--- config.mk ---
export PLATFORM = ihp-sg13g2
export DESIGN_NAME = hazard_ctrl
export DESIGN_NICKNAME = d
export VERILOG_FILES = /design/src/rtl/hazard_ctrl.sv
export SDC_FILE = /design/constraint.sdc
export NUM_CORES = 1
export LEC_CHECK = 0
export BUFFER_PORTS_ARGS = -buffer_cell sg13g2_buf_2
export CELL_PAD_IN_SITES_DETAIL_PLACEMENT = 1
export CELL_PAD_IN_SITES_GLOBAL_PLACEMENT = 2
export CORE_MARGIN = 20
export CORE_UTILIZATION = 17
export CTS_CLUSTER_SIZE = 8
export DETAILED_ROUTE_END_ITERATION = 12
export GPL_ROUTABILITY_DRIVEN = 1
export GPL_TIMING_DRIVEN = 0
export PLACE_DENSITY = 0.87
export SLEW_MARGIN = 25
export SYNTH_ARGS = -nofsm -noshare
export SYNTH_HDL_FRONTEND = slang
export SYNTH_SLANG_ARGS = --single-unit
--- constraint.sdc ---
create_clock -name clk -period 3.4 [get_ports clk]
set_input_delay 1.02 -clock clk [delete_from_list [all_inputs] [get_ports clk]]
set_output_delay 1.02 -clock clk [all_outputs]
set_load 0.005 [all_outputs]
--- src/rtl/hazard_ctrl.sv ---
// Pipeline hazard controller: load-use, branch-in-ID and mul/div stalls.
// Optional HAZARD_PERF_CNT_EN adds stall/flush performance counters.
`ifndef REG_ADDR_WIDTH
`define REG_ADDR_WIDTH 5
`endif

module hazard_ctrl #(
  parameter int         REG_ADDR_WIDTH = `REG_ADDR_WIDTH,
  parameter logic [6:0] BRANCH_OPCODE  = 7'b1100011,
  parameter logic [6:0] JALR_OPCODE    = 7'b1100111
) (
  input  logic                      clk,
  input  logic                      rst_n,
  input  logic [6:0]                IF_ID_inst_opcode,
  input  logic [REG_ADDR_WIDTH-1:0] IF_ID_rs1,
  input  logic [REG_ADDR_WIDTH-1:0] IF_ID_rs2,
  input  logic                      ID_EX_mem_rd_en,
  input  logic [REG_ADDR_WIDTH-1:0] ID_EX_rd,
  input  logic                      EX_MEM_mem_rd_en,
  input  logic [REG_ADDR_WIDTH-1:0] EX_MEM_rd,
  input  logic                      ID_EX_md_en,
  input  logic                      md_done,
  input  logic                      branch_taken,
  output logic                      md_start,
  output logic                      pc_wr_en,
  output logic                      IF_ID_wr_en,
  output logic                      ID_EX_wr_en,
  output logic                      IF_ID_flush,
  output logic                      ID_EX_flush,
  output logic                      EX_MEM_flush,
  output logic [31:0]               stall_cycles,
  output logic [31:0]               flush_count
);

  typedef enum logic [1:0] {
    RUN,
    BR_STALL,
    MD_WAIT
  } state_t;

  state_t state_q;
  state_t state_d;

  logic is_br;
  logic is_jalr;
  logic ex_ld;
  logic mem_ld;
  logic ex_rs1;
  logic ex_rs2;
  logic mem_rs1;
  logic mem_rs2;
  logic load_use;
  logic br_ex;
  logic br_mem;

  assign is_br   = IF_ID_inst_opcode == BRANCH_OPCODE;
  assign is_jalr = IF_ID_inst_opcode == JALR_OPCODE;

  assign ex_ld  = ID_EX_mem_rd_en && (ID_EX_rd != '0);
  assign mem_ld = EX_MEM_mem_rd_en && (EX_MEM_rd != '0);

  assign ex_rs1  = ex_ld && (ID_EX_rd == IF_ID_rs1);
  assign ex_rs2  = ex_ld && (ID_EX_rd == IF_ID_rs2);
  assign mem_rs1 = mem_ld && (EX_MEM_rd == IF_ID_rs1);
  assign mem_rs2 = mem_ld && (EX_MEM_rd == IF_ID_rs2);

  assign load_use = ex_rs1 | ex_rs2;
  // JALR only reads rs1, so rs2 matches never hold it for the branch path
  assign br_ex  = (is_br & (ex_rs1 | ex_rs2)) | (is_jalr & ex_rs1);
  assign br_mem = (is_br & (mem_rs1 | mem_rs2)) | (is_jalr & mem_rs1);

  always_ff @(posedge clk or negedge rst_n) begin
    if (!rst_n) begin
      state_q <= RUN;
    end else begin
      state_q <= state_d;
    end
  end

  always_comb begin
    state_d      = state_q;
    md_start     = 1'b0;
    pc_wr_en     = 1'b1;
    IF_ID_wr_en  = 1'b1;
    ID_EX_wr_en  = 1'b1;
    IF_ID_flush  = 1'b0;
    ID_EX_flush  = 1'b0;
    EX_MEM_flush = 1'b0;
    if (!rst_n) begin
      state_d = RUN;
    end else begin
      case (state_q)
        RUN: begin
          if (ID_EX_md_en) begin
            md_start     = 1'b1;
            pc_wr_en     = 1'b0;
            IF_ID_wr_en  = 1'b0;
            ID_EX_wr_en  = 1'b0;
            EX_MEM_flush = 1'b1;
            state_d      = MD_WAIT;
          end else if (br_ex) begin
            pc_wr_en    = 1'b0;
            IF_ID_wr_en = 1'b0;
            ID_EX_flush = 1'b1;
            state_d     = BR_STALL;
          end else if (load_use || br_mem) begin
            pc_wr_en    = 1'b0;
            IF_ID_wr_en = 1'b0;
            ID_EX_flush = 1'b1;
          end else if (branch_taken) begin
            IF_ID_flush = 1'b1;
          end
        end
        BR_STALL: begin
          pc_wr_en    = 1'b0;
          IF_ID_wr_en = 1'b0;
          ID_EX_flush = 1'b1;
          state_d     = RUN;
        end
        MD_WAIT: begin
          if (md_done) begin
            state_d = RUN;
          end else begin
            pc_wr_en     = 1'b0;
            IF_ID_wr_en  = 1'b0;
            ID_EX_wr_en  = 1'b0;
            EX_MEM_flush = 1'b1;
          end
        end
        default: begin
          state_d = RUN;
        end
      endcase
    end
  end

`ifdef HAZARD_PERF_CNT_EN
  logic [31:0] stall_cnt_q;
  logic [31:0] flush_cnt_q;

  always_ff @(posedge clk or negedge rst_n) begin
    if (!rst_n) begin
      stall_cnt_q <= '0;
      flush_cnt_q <= '0;
    end else begin
      if (!pc_wr_en) stall_cnt_q <= stall_cnt_q + 32'd1;
      if (IF_ID_flush) flush_cnt_q <= flush_cnt_q + 32'd1;
    end
  end

  assign stall_cycles = stall_cnt_q;
  assign flush_count  = flush_cnt_q;
`else
  assign stall_cycles = '0;
  assign flush_count  = '0;
`endif

endmodule

=== Word level (Yosys, flattened, before mapping) ===
Cells that the tools add are included.
W data, S select, Z words.

* Bits in registers: 2
* Output and inout bits: 71
* Logic and storage cells: 61

* Equality and inequality tests: 10
* Muxes and demuxes: 31
* Bitwise gates (word level): 8
* Reduce and logical (&&, ||, !) cells: 11

{| class="wikitable"
|+ Operators with widths
! kind !! number
|-
| $mux W1 || 22
|-
| $eq A5 B5 Y1 || 4
|-
| $eq A7 B7 Y1 const B || 2
|-
| $reduce_bool A5 Y1 || 2
|-
| $mux W2 || 4
|-
| $logic_and A1 B1 Y1 || 6
|-
| $pmux W1 S2 || 3
|-
| $and A1 B1 Y1 || 4
|-
| $ne A4 B4 Y1 const B || 1
|-
| $or A1 B1 Y1 || 4
|-
| $pmux W2 S2 || 1
|-
| $ne A3 B3 Y1 const B || 1
|-
| $pmux W1 S3 || 1
|-
| $eq A2 B1 Y1 const B || 1
|-
| $eq A2 B2 Y1 const B || 1
|-
| $logic_not A2 Y1 || 1
|-
| $reduce_and A2 Y1 || 1
|-
| $logic_or A1 B1 Y1 || 1
|}

=== Logic depth before layout (Yosys ltp) ===
Gate-level depths: netlist of run 1.

* Depth after elaboration: 12
* Depth in mapped cells: 6
* Depth with buffers taken out: 5

=== Worst setup path before layout of run 1 ===
No wires, ideal clock.

* Path type: in2out
* Start point: in IF_ID_rs2[4]
* End point: out pc_wr_en
* Data required time: 2,380 ps
* Buffers on the path: 1
* Arrival: 1,615 ps
* Cell stages on the path: 6
* Setup slack: 765 ps
* Cell sequence: xor2_1 nor4_2 a22oi_1 o21ai_1 a21oi_1 buf_1

* Longest elaborated chain between the ends: 11

{| class="wikitable"
|+ Ends and longest elaborated chain
! what !! line !! source
|-
| from (decl) || 16 || <nowiki>input logic [REG_ADDR_WIDTH-1:0] IF_ID_rs2,</nowiki>
|-
| $eq A5 B5 Y1 || 65 || <nowiki>assign mem_rs2 = mem_ld && (EX_MEM_rd == IF_ID_rs2);</nowiki>
|-
| $logic_and A1 B1 Y1 || 65 ||
|-
| $or A1 B1 Y1 || 70 || <nowiki>assign br_mem = (is_br & (mem_rs1 | mem_rs2)) | (is_jalr & mem_rs1);</nowiki>
|-
| $and A1 B1 Y1 || 70 ||
|-
| $or A1 B1 Y1 || 70 ||
|-
| $logic_or A1 B1 Y1 || 106 || <nowiki>end else if (load_use || br_mem) begin</nowiki>
|-
| $mux W1 || - ||
|-
| $mux W1 * (2 in series) || - ||
|-
| $pmux W1 S3 * || - ||
|-
| $mux W1 * || - ||
|-
| to (decl) || 25 || <nowiki>output logic pc_wr_en,</nowiki>
|}

Mark *: on every way between the ends. The rest lies on a longest branch, timed or not.

=== Worst setup path in the final report of run 1 ===
* Start point: in ID_EX_rd[2]
* End point: out pc_wr_en

* Longest elaborated chain between the ends: 10

{| class="wikitable"
|+ Ends and longest elaborated chain
! what !! line !! source
|-
| from (decl) || 18 || <nowiki>input logic [REG_ADDR_WIDTH-1:0] ID_EX_rd,</nowiki>
|-
| $reduce_bool A5 Y1 || 59 || <nowiki>assign ex_ld = ID_EX_mem_rd_en && (ID_EX_rd != '0);</nowiki>
|-
| $logic_and A1 B1 Y1 || 59 ||
|-
| $logic_and A1 B1 Y1, on equally long branches || 62, 63 ||
|-
| $or A1 B1 Y1 || 67, 69 ||
|-
| $and A1 B1 Y1 / $logic_or A1 B1 Y1 (equally long branches) || 69, 106 ||
|-
| $or A1 B1 Y1 / $mux W1 (equally long branches) || 69, 106 ||
|-
| $mux W1 * || 101 || <nowiki>end else if (br_ex) begin</nowiki>
|-
| $mux W1 * || 94 || <nowiki>if (ID_EX_md_en) begin</nowiki>
|-
| $pmux W1 S3 * || 92 || <nowiki>case (state_q)</nowiki>
|-
| $mux W1 * || 89 || <nowiki>if (!rst_n) begin</nowiki>
|}

Marks and branches as above.

==> results of run 1 <==
-- through the flow --
| step | worst slack (ns) | power (W) | hold WS [ns] | instance area (µm²) |
|---|---|---|---|---|
| floorplan | 0.765 | 0.0000776 | 0.288 | 1810 |
| global placement | 0.525 | 0.000103 | 0.322 | 2180 |
| detailed placement | 0.510 | 0.000104 | 0.323 | 2180 |
| CTS | 0.507 | 0.000146 | 0.329 | 2220 |
| global route | 0.422 | 0.000165 | 0.346 | 2220 |
| finish | 0.522 | 0.000150 | 0.321 | 2220 |
-- worst max-delay path by stage --
| stage | to | slack, ns | depth (start not counted) | start |
|---|---|---|---|---|
| 6_report | pc_wr_en | 0.52 | 7 | ID_EX_rd[2] |
| 5_1_grt | pc_wr_en | 0.42 | 8 | EX_MEM_rd[1] |
| 4_1_cts | pc_wr_en | 0.51 | 7 | ID_EX_rd[2] |
| 3_5_place_dp | pc_wr_en | 0.51 | 7 | ID_EX_rd[2] |
| 3_3_place_gp | pc_wr_en | 0.52 | 7 | ID_EX_rd[2] |
| 2_1_floorplan | pc_wr_en | 0.77 | 6 | IF_ID_rs2[4] |
-- routing by layer --
layer | routed length [µm] | vias up | global-route usage (%)
Metal2 | 2830 | 350 | 9.58
Metal5 | 0 | - | 0
Metal3 | 2270 | 6 | 6.86
Metal4 | 9 | 0 | 0
Metal1 | - | 527 | -
-- power by group --
part,internal [W],switching (W)
sequential,0.0000327,0.000000505
combinational,0.0000367,0.0000383
clock,0.0000319,0.00000947
total,0.000101,0.0000483
-- critical path, cell delays in order --
cell and delay [ns]:
buf_2 0.08, or4_1 0.22, o21ai_1 0.18, nor2_1 0.11, a21oi_1 0.10, buf_1 0.09, buf_2 0.07
-- synthesized netlist by cell type --
cell type | instances | area share, %
or4_1 | 1 | 1.1
inv_1 | 8 | 3.2
a21oi_1 | 2 | 1.3
nor4_2 | 3 | 4.8
nor4_1 | 2 | 1.6
or3_1 | 1 | 0.94
dfrbpq_1 | 2 | 7.2
tielo | 1 | 0.54
buf_1 | 65 | 35
xor2_1 | 20 | 21
a22oi_1 | 3 | 2.4
nand2_1 | 2 | 1.1
nor3_2 | 2 | 2.4
mux2_1 | 1 | 1.3
o21ai_1 | 3 | 2.0
nor2_1 | 7 | 3.7
nor3_1 | 7 | 4.7
nand3_1 | 3 | 2.0
and2_1 | 2 | 1.3
nand2b_1 | 3 | 2.0
-- cell families (layout without fill, tap and decap cells) --
group / Yosys count / count (layout)
xor gates and xnor gates: 20 / 20
muxes: 1 / 1
DFF: 2 / 2
buffers and inverters: 73 / 116
AOI/OAI and AO/OA: 8 / 8
other: 1 / 64
and+or+nand+nor: 33 / 33
-- cell usage in the layout, fill, tap and decap left out, drive strengths merged, types with 3 or more instances in the layout --
cell,n
a22oi,3
nor2,7
nor4,5
nand2b,3
nand3,3
tielo,64
o21ai,3
buf,108
xor2,20
inv,8
nor3,9
-- final cells by class --
cell class | instances | area share [%]
clock buffer | 3 | 1.96
tie | 64 | 20.9
sequential | 2 | 4.42
buffer | 65 | 21.3
inverter | 8 | 1.96
multi-input combinational | 62 | 33.1
timing repair buffer | 40 | 16.4
==> impl_metrics.env, run 1 <==
export IMPL_outcome="completed"
export IMPL_r2r_cells=3
export IMPL_postSynthAreaPerCell_um2=9.82
export IMPL_num_io_pins=105
export IMPL_slew_headroom_pct=92.6
export IMPL_ir_worst_vdd_uv=1100
export IMPL_h_tree_depth=1
export IMPL_wirelength_um=5110
export IMPL_largest_reg_flops=2
export IMPL_nFillCells=633
export IMPL_seqCellArea_um2=98.0
export IMPL_hold_depth=1
export IMPL_worstPathArrival_ns=1.86
export IMPL_syn_area_um2=1360
export IMPL_yosysWarnings=1
export IMPL_grt_pass1_vias=972
export IMPL_worstHoldStart="state_q[0]"
export IMPL_drtPass1Iterations=4
export IMPL_nets=280
export IMPL_track_usage_pct=4.04
export IMPL_antenna_cells=0
export IMPL_vias=883
export IMPL_startpoint_type="primary input"
export IMPL_drv_slew=0
export IMPL_r2r_end="state_q[0]"
export IMPL_cts_sinks=2
export IMPL_overflow=0
export IMPL_num_rows=22
export IMPL_cts_resized_gates=0
export IMPL_core_area_um2=7380
export IMPL_fin_skew_ns=0.0000643
export IMPL_fin_util_pct=30.0
export IMPL_place_inst=241
export IMPL_max_freq_mhz=348
export IMPL_die_h_um=129
export IMPL_top_regs="state_q: 2 flops"
export IMPL_worst_path_max_fanout=3
export IMPL_power_density_nw_per_um2=67.6
export IMPL_synthSimpleGateAreaFrac_pct=25.7
export IMPL_drcViolationCount=0
export IMPL_nWellTaps=0
export IMPL_drv_cap=0
export IMPL_clk_latency_ns=0.15
export IMPL_synthDistinctLibCells=20
export IMPL_syn2layout_area_growth_pct=63.7
export IMPL_clkTransAtPathRegs_ns=0.02
export IMPL_ctsHoldBuffers=0
export IMPL_grt_antenna_before_repair=0
export IMPL_cts_setup_buffers=0
export IMPL_cts_buffers_inserted=3
export IMPL_crit_path_end_kind="output pin"
export IMPL_hold_violations=0
export IMPL_synth_sequential_area_ratio_pct=7.23
export IMPL_fin_crit_ns=2.88
export IMPL_min_to="state_q[1]"
export IMPL_gp_congestion=0.558
export IMPL_routedWlPerCell_um=20.9
export IMPL_dp_hpwl_um=4860
export IMPL_vias_per_cell=3.62
export IMPL_netlist_instances=138
export IMPL_initial_core_util_pct=18.4
export IMPL_top_register="state_q"
export IMPL_power_leakage_nw=299
export IMPL_grt_start_max_net_pins=8
export IMPL_drt_initial_drc_count=9
export IMPL_worstReg2RegStart="state_q[0]"
export IMPL_cp_data_required_time_ns=2.38
export IMPL_finalSetupViolations=0
export IMPL_hold_path_class="reg2reg"
export IMPL_place_port_buffers=40
export IMPL_tns_ns=0
export IMPL_rsz0062_at_grt="no"
export IMPL_grt_first_pass_wirelength_um=7060
export IMPL_drv_fanout=0
export IMPL_synth_comb_area_leader="buffers and inverters"
export IMPL_cts_max_path_buffers=2
export IMPL_synthXorXnorAreaFrac_pct=21.4
export IMPL_die_w_um=129
export IMPL_cts_root_buf="buf_4"
export IMPL_reg2reg_slack_ns=2.62
export IMPL_cts_tree="done"
export IMPL_multi_input_area_um2=735
export IMPL_post_route_cells_drive_above_1_share_pct=19.7
export IMPL_worst_pin_slew_ns=0.186
export IMPL_min_period_over_period_pct=84.6
export IMPL_synth_compound_area_share_pct=5.75
export IMPL_stdcell_count=244
export IMPL_synth_area_mux_share_pct=1.34
export IMPL_ys_ff_latch=2
export IMPL_die_area_um2=16700
export IMPL_ant_nets=0
export IMPL_critical_path_class="in2out"
(Power assumes the default switching activity.)
==> inputs of run 2 (changes only) <==
--- a/config.mk
+++ b/config.mk
@@ -9,12 +9,12 @@
 export CELL_PAD_IN_SITES_DETAIL_PLACEMENT = 1
 export CELL_PAD_IN_SITES_GLOBAL_PLACEMENT = 2
 export CORE_MARGIN = 20
-export CORE_UTILIZATION = 17
+export CORE_UTILIZATION = 15
 export CTS_CLUSTER_SIZE = 8
 export DETAILED_ROUTE_END_ITERATION = 12
 export GPL_ROUTABILITY_DRIVEN = 1
 export GPL_TIMING_DRIVEN = 0
-export PLACE_DENSITY = 0.87
+export PLACE_DENSITY = 0.78
 export SLEW_MARGIN = 25
 export SYNTH_ARGS = -nofsm -noshare
 export SYNTH_HDL_FRONTEND = slang
==> constraint.sdc (replaced) <==
create_clock -name clk -period 3 [get_ports clk]
set_input_delay 0.9 -clock clk [delete_from_list [all_inputs] [get_ports clk]]
set_output_delay 0.9 -clock clk [all_outputs]
set_load 0.005 [all_outputs]
==> run 2 against run 1 <==
  * Worst setup slack got worse by 0.15 ns
  * Via count decreased by 2.8%
  * Count of clock-buffer cells in the layout is the same
  * Global-route usage down 0.32 points
  * Sequential share of layout area stayed put
  * Utilization shrank 4.2 points
  * Sequential power grew 13%
  * Flip-flop and latch count stayed put
  * Non-clock buffer count did not move
  * First-iteration DRC count up 78%
  * Critical path depth unchanged
  * Design area did not move
==> impl_metrics.env, run 2 (same netlist as run 1, synthesis figures left out) <==
export IMPL_grtUsagemetal2_pct=9.71
export IMPL_grt_start_max_net_pins=8
export IMPL_clk_latency_ns=0.15
export IMPL_drcViolationCount=0
export IMPL_grt_busiest_layer="Metal2"
export IMPL_drtPass1Iterations=4
export IMPL_largest_reg_flops=2
export IMPL_track_usage_pct=3.72
export IMPL_min_to="state_q[1]"
export IMPL_cts_buffers_inserted=3
export IMPL_nets=280
export IMPL_cts_max_path_buffers=2
export IMPL_cts_resized_gates=0
export IMPL_outcome="completed"
export IMPL_cts_tree="done"
export IMPL_stdcell_count=244
export IMPL_worstPathArrival_ns=1.73
export IMPL_h_tree_depth=1
export IMPL_reg2reg_slack_ns=2.24
export IMPL_die_w_um=135
export IMPL_initial_core_util_pct=15.8
export IMPL_fin_crit_ns=2.63
export IMPL_final_common_cell="buf_1"
export IMPL_wirelength_um=5160
export IMPL_hold_path_class="reg2reg"
export IMPL_cts_setup_buffers=0
export IMPL_r2r_cells=3
export IMPL_ant_nets=0
export IMPL_top_regs="state_q: 2 flops"
export IMPL_worstReg2RegStart="state_q[0]"
export IMPL_ir_worst_vdd_uv=308
export IMPL_slew_headroom_pct=92.4
export IMPL_dr_wl_metal4_um=4
export IMPL_power_density_nw_per_um2=76.9
export IMPL_nFillCells=724
export IMPL_slowest_stage="nor4_2"
export IMPL_setup_ws_ns=0.373
export IMPL_startpoint_type="primary input"
export IMPL_syn2layout_area_growth_pct=63.7
export IMPL_ctsHoldBuffers=0
export IMPL_die_h_um=135
export IMPL_num_io_pins=105
export IMPL_top_register="state_q"
export IMPL_cts_root_buf="buf_4"
export IMPL_worstHoldStart="state_q[0]"
export IMPL_die_area_um2=18200
export IMPL_grt_first_pass_wirelength_um=7140
export IMPL_overflow=0
export IMPL_dr_wl_metal3_um=2160
export IMPL_mostFrequentLayoutCells="buf_1, tielo, buf_2, xor2_1, inv_1"
export IMPL_grtUsagemetal3_pct=5.67
export IMPL_antenna_cells=0
export IMPL_routedWlPerCell_um=21.1
export IMPL_wirelength_metal2_um=2990
export IMPL_drv_cap=0
export IMPL_place_inst=241
export IMPL_dp_slack_ns=0.362
export IMPL_gr_usage_metal4_pct=0
export IMPL_rsz0062_at_grt="no"
export IMPL_nWellTaps=0
export IMPL_core_area_um2=8580
export IMPL_fin_skew_ns=0.0000198
export IMPL_vias=858
export IMPL_num_rows=24
export IMPL_drv_fanout=0
export IMPL_clkTransAtPathRegs_ns=0.02
export IMPL_vias_per_cell=3.52
export IMPL_grt_pass1_vias=971
export IMPL_power_leakage_nw=375
export IMPL_max_stage_delay_ns=0.15
export IMPL_dp_hpwl_um=4890
export IMPL_hold_violations=0
export IMPL_gp_congestion=0.540
export IMPL_critical_path_class="in2out"
export IMPL_path_cells="buf_2, xor2_1, nor4_2, a22oi_1, nor4_2, or3_1, buf_2"
export IMPL_cts_sinks=2
export IMPL_crit_path_end_kind="output pin"
export IMPL_max_freq_mhz=381
export IMPL_cp_data_required_time_ns=2.10
export IMPL_min_period_over_period_pct=87.6
export IMPL_worst_path_max_fanout=3
export IMPL_grt_antenna_before_repair=0
export IMPL_place_port_buffers=40
export IMPL_tns_ns=0
export IMPL_drt_initial_drc_count=16
export IMPL_drv_slew=0
export IMPL_finalSetupViolations=0
export IMPL_post_route_cells_drive_above_1_share_pct=19.7
export IMPL_r2r_end="state_q[0]"
export IMPL_worst_pin_slew_ns=0.190
export IMPL_hold_depth=1
==> run 2: per-layer routing <==
metal	vias up	share of wire, %
Metal1	528	-
Metal2	328	58
Metal3	2	42
Metal4	0	0.078
Metal5	-	0
==> run 2: worst max-delay path by stage <==
stage,startpoint,end,cells past startpoint
2_1_floorplan,IF_ID_rs2[4],pc_wr_en,6
3_3_place_gp,IF_ID_rs2[4],ID_EX_flush,7
5_1_grt,IF_ID_rs2[2],ID_EX_flush,7
3_5_place_dp,ID_EX_rd[1],pc_wr_en,7
4_1_cts,ID_EX_rd[1],pc_wr_en,7
6_report,IF_ID_rs2[4],ID_EX_flush,7
==> run 2: metrics by stage <==
stage                     instance area [µm²]  util [%]  power (W)  hold slack (ns)
after CTS                                2220      25.9   0.000166            0.330
after detailed placement                 2180      25.4   0.000117            0.323
after global routing                     2220      25.9   0.000186            0.340
after global placement                   2180      25.4   0.000117            0.315
final                                    2220      25.9   0.000171            0.331
after floorplan                          1810         -  0.0000879            0.288
==> run 2: cell type report <==
type / count / area [µm²] / share of cell area, %
buffer: 65 / 472 / 21.3
multi-input combinational: 62 / 735 / 33.1
clock buffer: 3 / 43.5 / 1.96
sequential: 2 / 98.0 / 4.42
inverter: 8 / 43.5 / 1.96
timing repair buffer: 40 / 363 / 16.4
tie: 64 / 464 / 20.9
==> run 2: worst max-delay path: cells and delay by family <==
kind | cells | cell delay [ns]
and+or+nand+nor | 3 | 0.41
xor gates and xnor gates | 1 | 0.11
buffers and inverters | 2 | 0.15
AOI/OAI and AO/OA | 1 | 0.15
==> run 2: report_power, final <==
group	total (W)	switching, W	internal [W]
logic	0.0000850	0.0000434	0.0000416
clock network	0.0000479	0.0000114	0.0000362
registers	0.0000377	0.000000559	0.0000371
==> inputs of run 3 (changes only) <==
--- a/config.mk
+++ b/config.mk
@@ -14,6 +14,7 @@
 export DETAILED_ROUTE_END_ITERATION = 12
 export GPL_ROUTABILITY_DRIVEN = 1
 export GPL_TIMING_DRIVEN = 0
+export MAX_ROUTING_LAYER = Metal4
 export PLACE_DENSITY = 0.78
 export SLEW_MARGIN = 25
 export SYNTH_ARGS = -nofsm -noshare
==> run 3 against run 2 <==
  * Combinational power is essentially flat
  * Sequential share of layout area unchanged
  * Count of clock-buffer cells in the layout unchanged
  * Clock power hardly changed
  * Register-to-register slack about the same
  * Global-route usage increased by 1.5 points
  * Clock skew about the same
==> impl_metrics.env, run 3 (same netlist as run 1, synthesis figures left out) <==
export IMPL_outcome="completed"
export IMPL_cp_data_required_time_ns=2.10
export IMPL_fin_area_um2=2220
export IMPL_syn2layout_area_growth_pct=63.7
export IMPL_clkTransAtPathRegs_ns=0.02
export IMPL_nets=280
export IMPL_gp_congestion=0.674
export IMPL_startpoint_type="primary input"
export IMPL_vias_per_cell=3.55
export IMPL_largest_reg_flops=2
export IMPL_worst_path_max_fanout=3
export IMPL_crit_path_end_kind="output pin"
export IMPL_ant_nets=0
export IMPL_cts_buffers_inserted=3
export IMPL_place_inst=241
export IMPL_vias=866
export IMPL_multi_input_area_um2=735
export IMPL_die_area_um2=18200
export IMPL_final_common_cell="buf_1"
export IMPL_place_area_um2=2180
export IMPL_reg2reg_slack_ns=2.25
export IMPL_fin_util_pct=25.9
export IMPL_hold_violations=0
export IMPL_cts_setup_buffers=0
export IMPL_routedWlPerCell_um=21.1
export IMPL_core_area_um2=8580
export IMPL_slew_headroom_pct=92.4
export IMPL_cts_root_buf="buf_4"
export IMPL_fin_crit_ns=2.62
export IMPL_top_register="state_q"
export IMPL_hold_path_class="reg2reg"
export IMPL_cts_resized_gates=0
export IMPL_cts_tree="done"
export IMPL_mostFrequentLayoutCells="buf_1, tielo, buf_2, xor2_1, inv_1"
export IMPL_worstPathArrival_ns=1.72
export IMPL_grt_antenna_before_repair=0
export IMPL_post_route_cells_drive_above_1_share_pct=19.7
export IMPL_worst_pin_slew_ns=0.190
export IMPL_seqCellArea_um2=98.0
export IMPL_die_h_um=135
export IMPL_antenna_cells=0
export IMPL_ctsHoldBuffers=0
export IMPL_drv_slew=0
export IMPL_drtPass1Iterations=4
export IMPL_clk_latency_ns=0.15
export IMPL_dp_slack_ns=0.362
export IMPL_cts_max_path_buffers=2
export IMPL_drt_initial_drc_count=18
export IMPL_top_regs="state_q: 2 flops"
export IMPL_die_w_um=135
export IMPL_overflow=0
export IMPL_setup_ws_ns=0.376
export IMPL_tns_ns=0
export IMPL_cts_sinks=2
export IMPL_min_period_over_period_pct=87.5
export IMPL_nFillCells=724
export IMPL_drcViolationCount=0
export IMPL_finalSetupViolations=0
export IMPL_stdcell_count=244
export IMPL_drv_cap=0
export IMPL_drv_fanout=0
export IMPL_wirelength_um=5150
export IMPL_num_io_pins=105
export IMPL_grt_first_pass_wirelength_um=7150
export IMPL_power_density_nw_per_um2=76.9
export IMPL_dp_hpwl_um=4890
export IMPL_max_freq_mhz=381
export IMPL_critical_path_class="in2out"
export IMPL_grt_pass1_vias=979
export IMPL_power_leakage_nw=375
export IMPL_nWellTaps=0
export IMPL_place_port_buffers=40
export IMPL_ir_worst_vdd_uv=307
export IMPL_rsz0062_at_grt="no"
export IMPL_fin_skew_ns=0.0000218
export IMPL_num_rows=24
export IMPL_initial_core_util_pct=15.8
export IMPL_track_usage_pct=5.18
export IMPL_h_tree_depth=1
export IMPL_grt_start_max_net_pins=8
==> run 3: cell counts in the layout (fill, tap and decap cells not counted) <==
No cell type changed its count.
==> run 3: final cells by class <==
class                   count  share of cell area [%]
multi-input cells          62                    33.1
plain buffers              65                    21.3
tie cells                  64                    20.9
repair buffers             40                    16.4
flip-flops and latches      2                    4.42
clock buffers               3                    1.96
inverters                   8                    1.96
==> run 3: path summary, 6_finish.rpt <==
kind | startpoint | end | cells past startpoint
max | IF_ID_rs2[4] | ID_EX_flush | 7
min | state_q[0] | state_q[1] | 1
max reg2reg | state_q[0] | state_q[0] | 3
min reg2reg | state_q[0] | state_q[1] | 1
max in group asynchronous | rst_n | state_q[0] | 1
min in group asynchronous | rst_n | state_q[1] | 1
==> run 3: layer usage <==
layer	GRT usage (%)	part of all wire (%)	up-vias	wire length (µm)
Metal5	-	0	-	0
Metal4	0	0.078	0	4
Metal1	-	-	529	-
Metal3	5.67	42	2	2170
Metal2	9.71	58	335	2980
==> run 3: where the power goes <==
group,switching [W],total (W),internal (W)
Clock,0.0000113,0.0000478,0.0000362
Sequential,0.000000564,0.0000377,0.0000371
Combinational,0.0000435,0.0000852,0.0000416
Total,0.0000554,0.000171,0.000115
==> run 3: metrics by stage <==
step	total power, W	hold slack (ns)
2_1_floorplan	0.0000879	0.288
3_3_place_gp	0.000117	0.315
3_5_place_dp	0.000117	0.323
4_1_cts	0.000166	0.330
5_1_grt	0.000186	0.340
6_report	0.000171	0.328
==> run 3: worst max-delay path, stage by stage <==
cell and delay (ns):
buf_2 0.07, xor2_1 0.11, nor4_2 0.15, a22oi_1 0.15
nor4_2 0.15, or3_1 0.11, buf_2 0.08
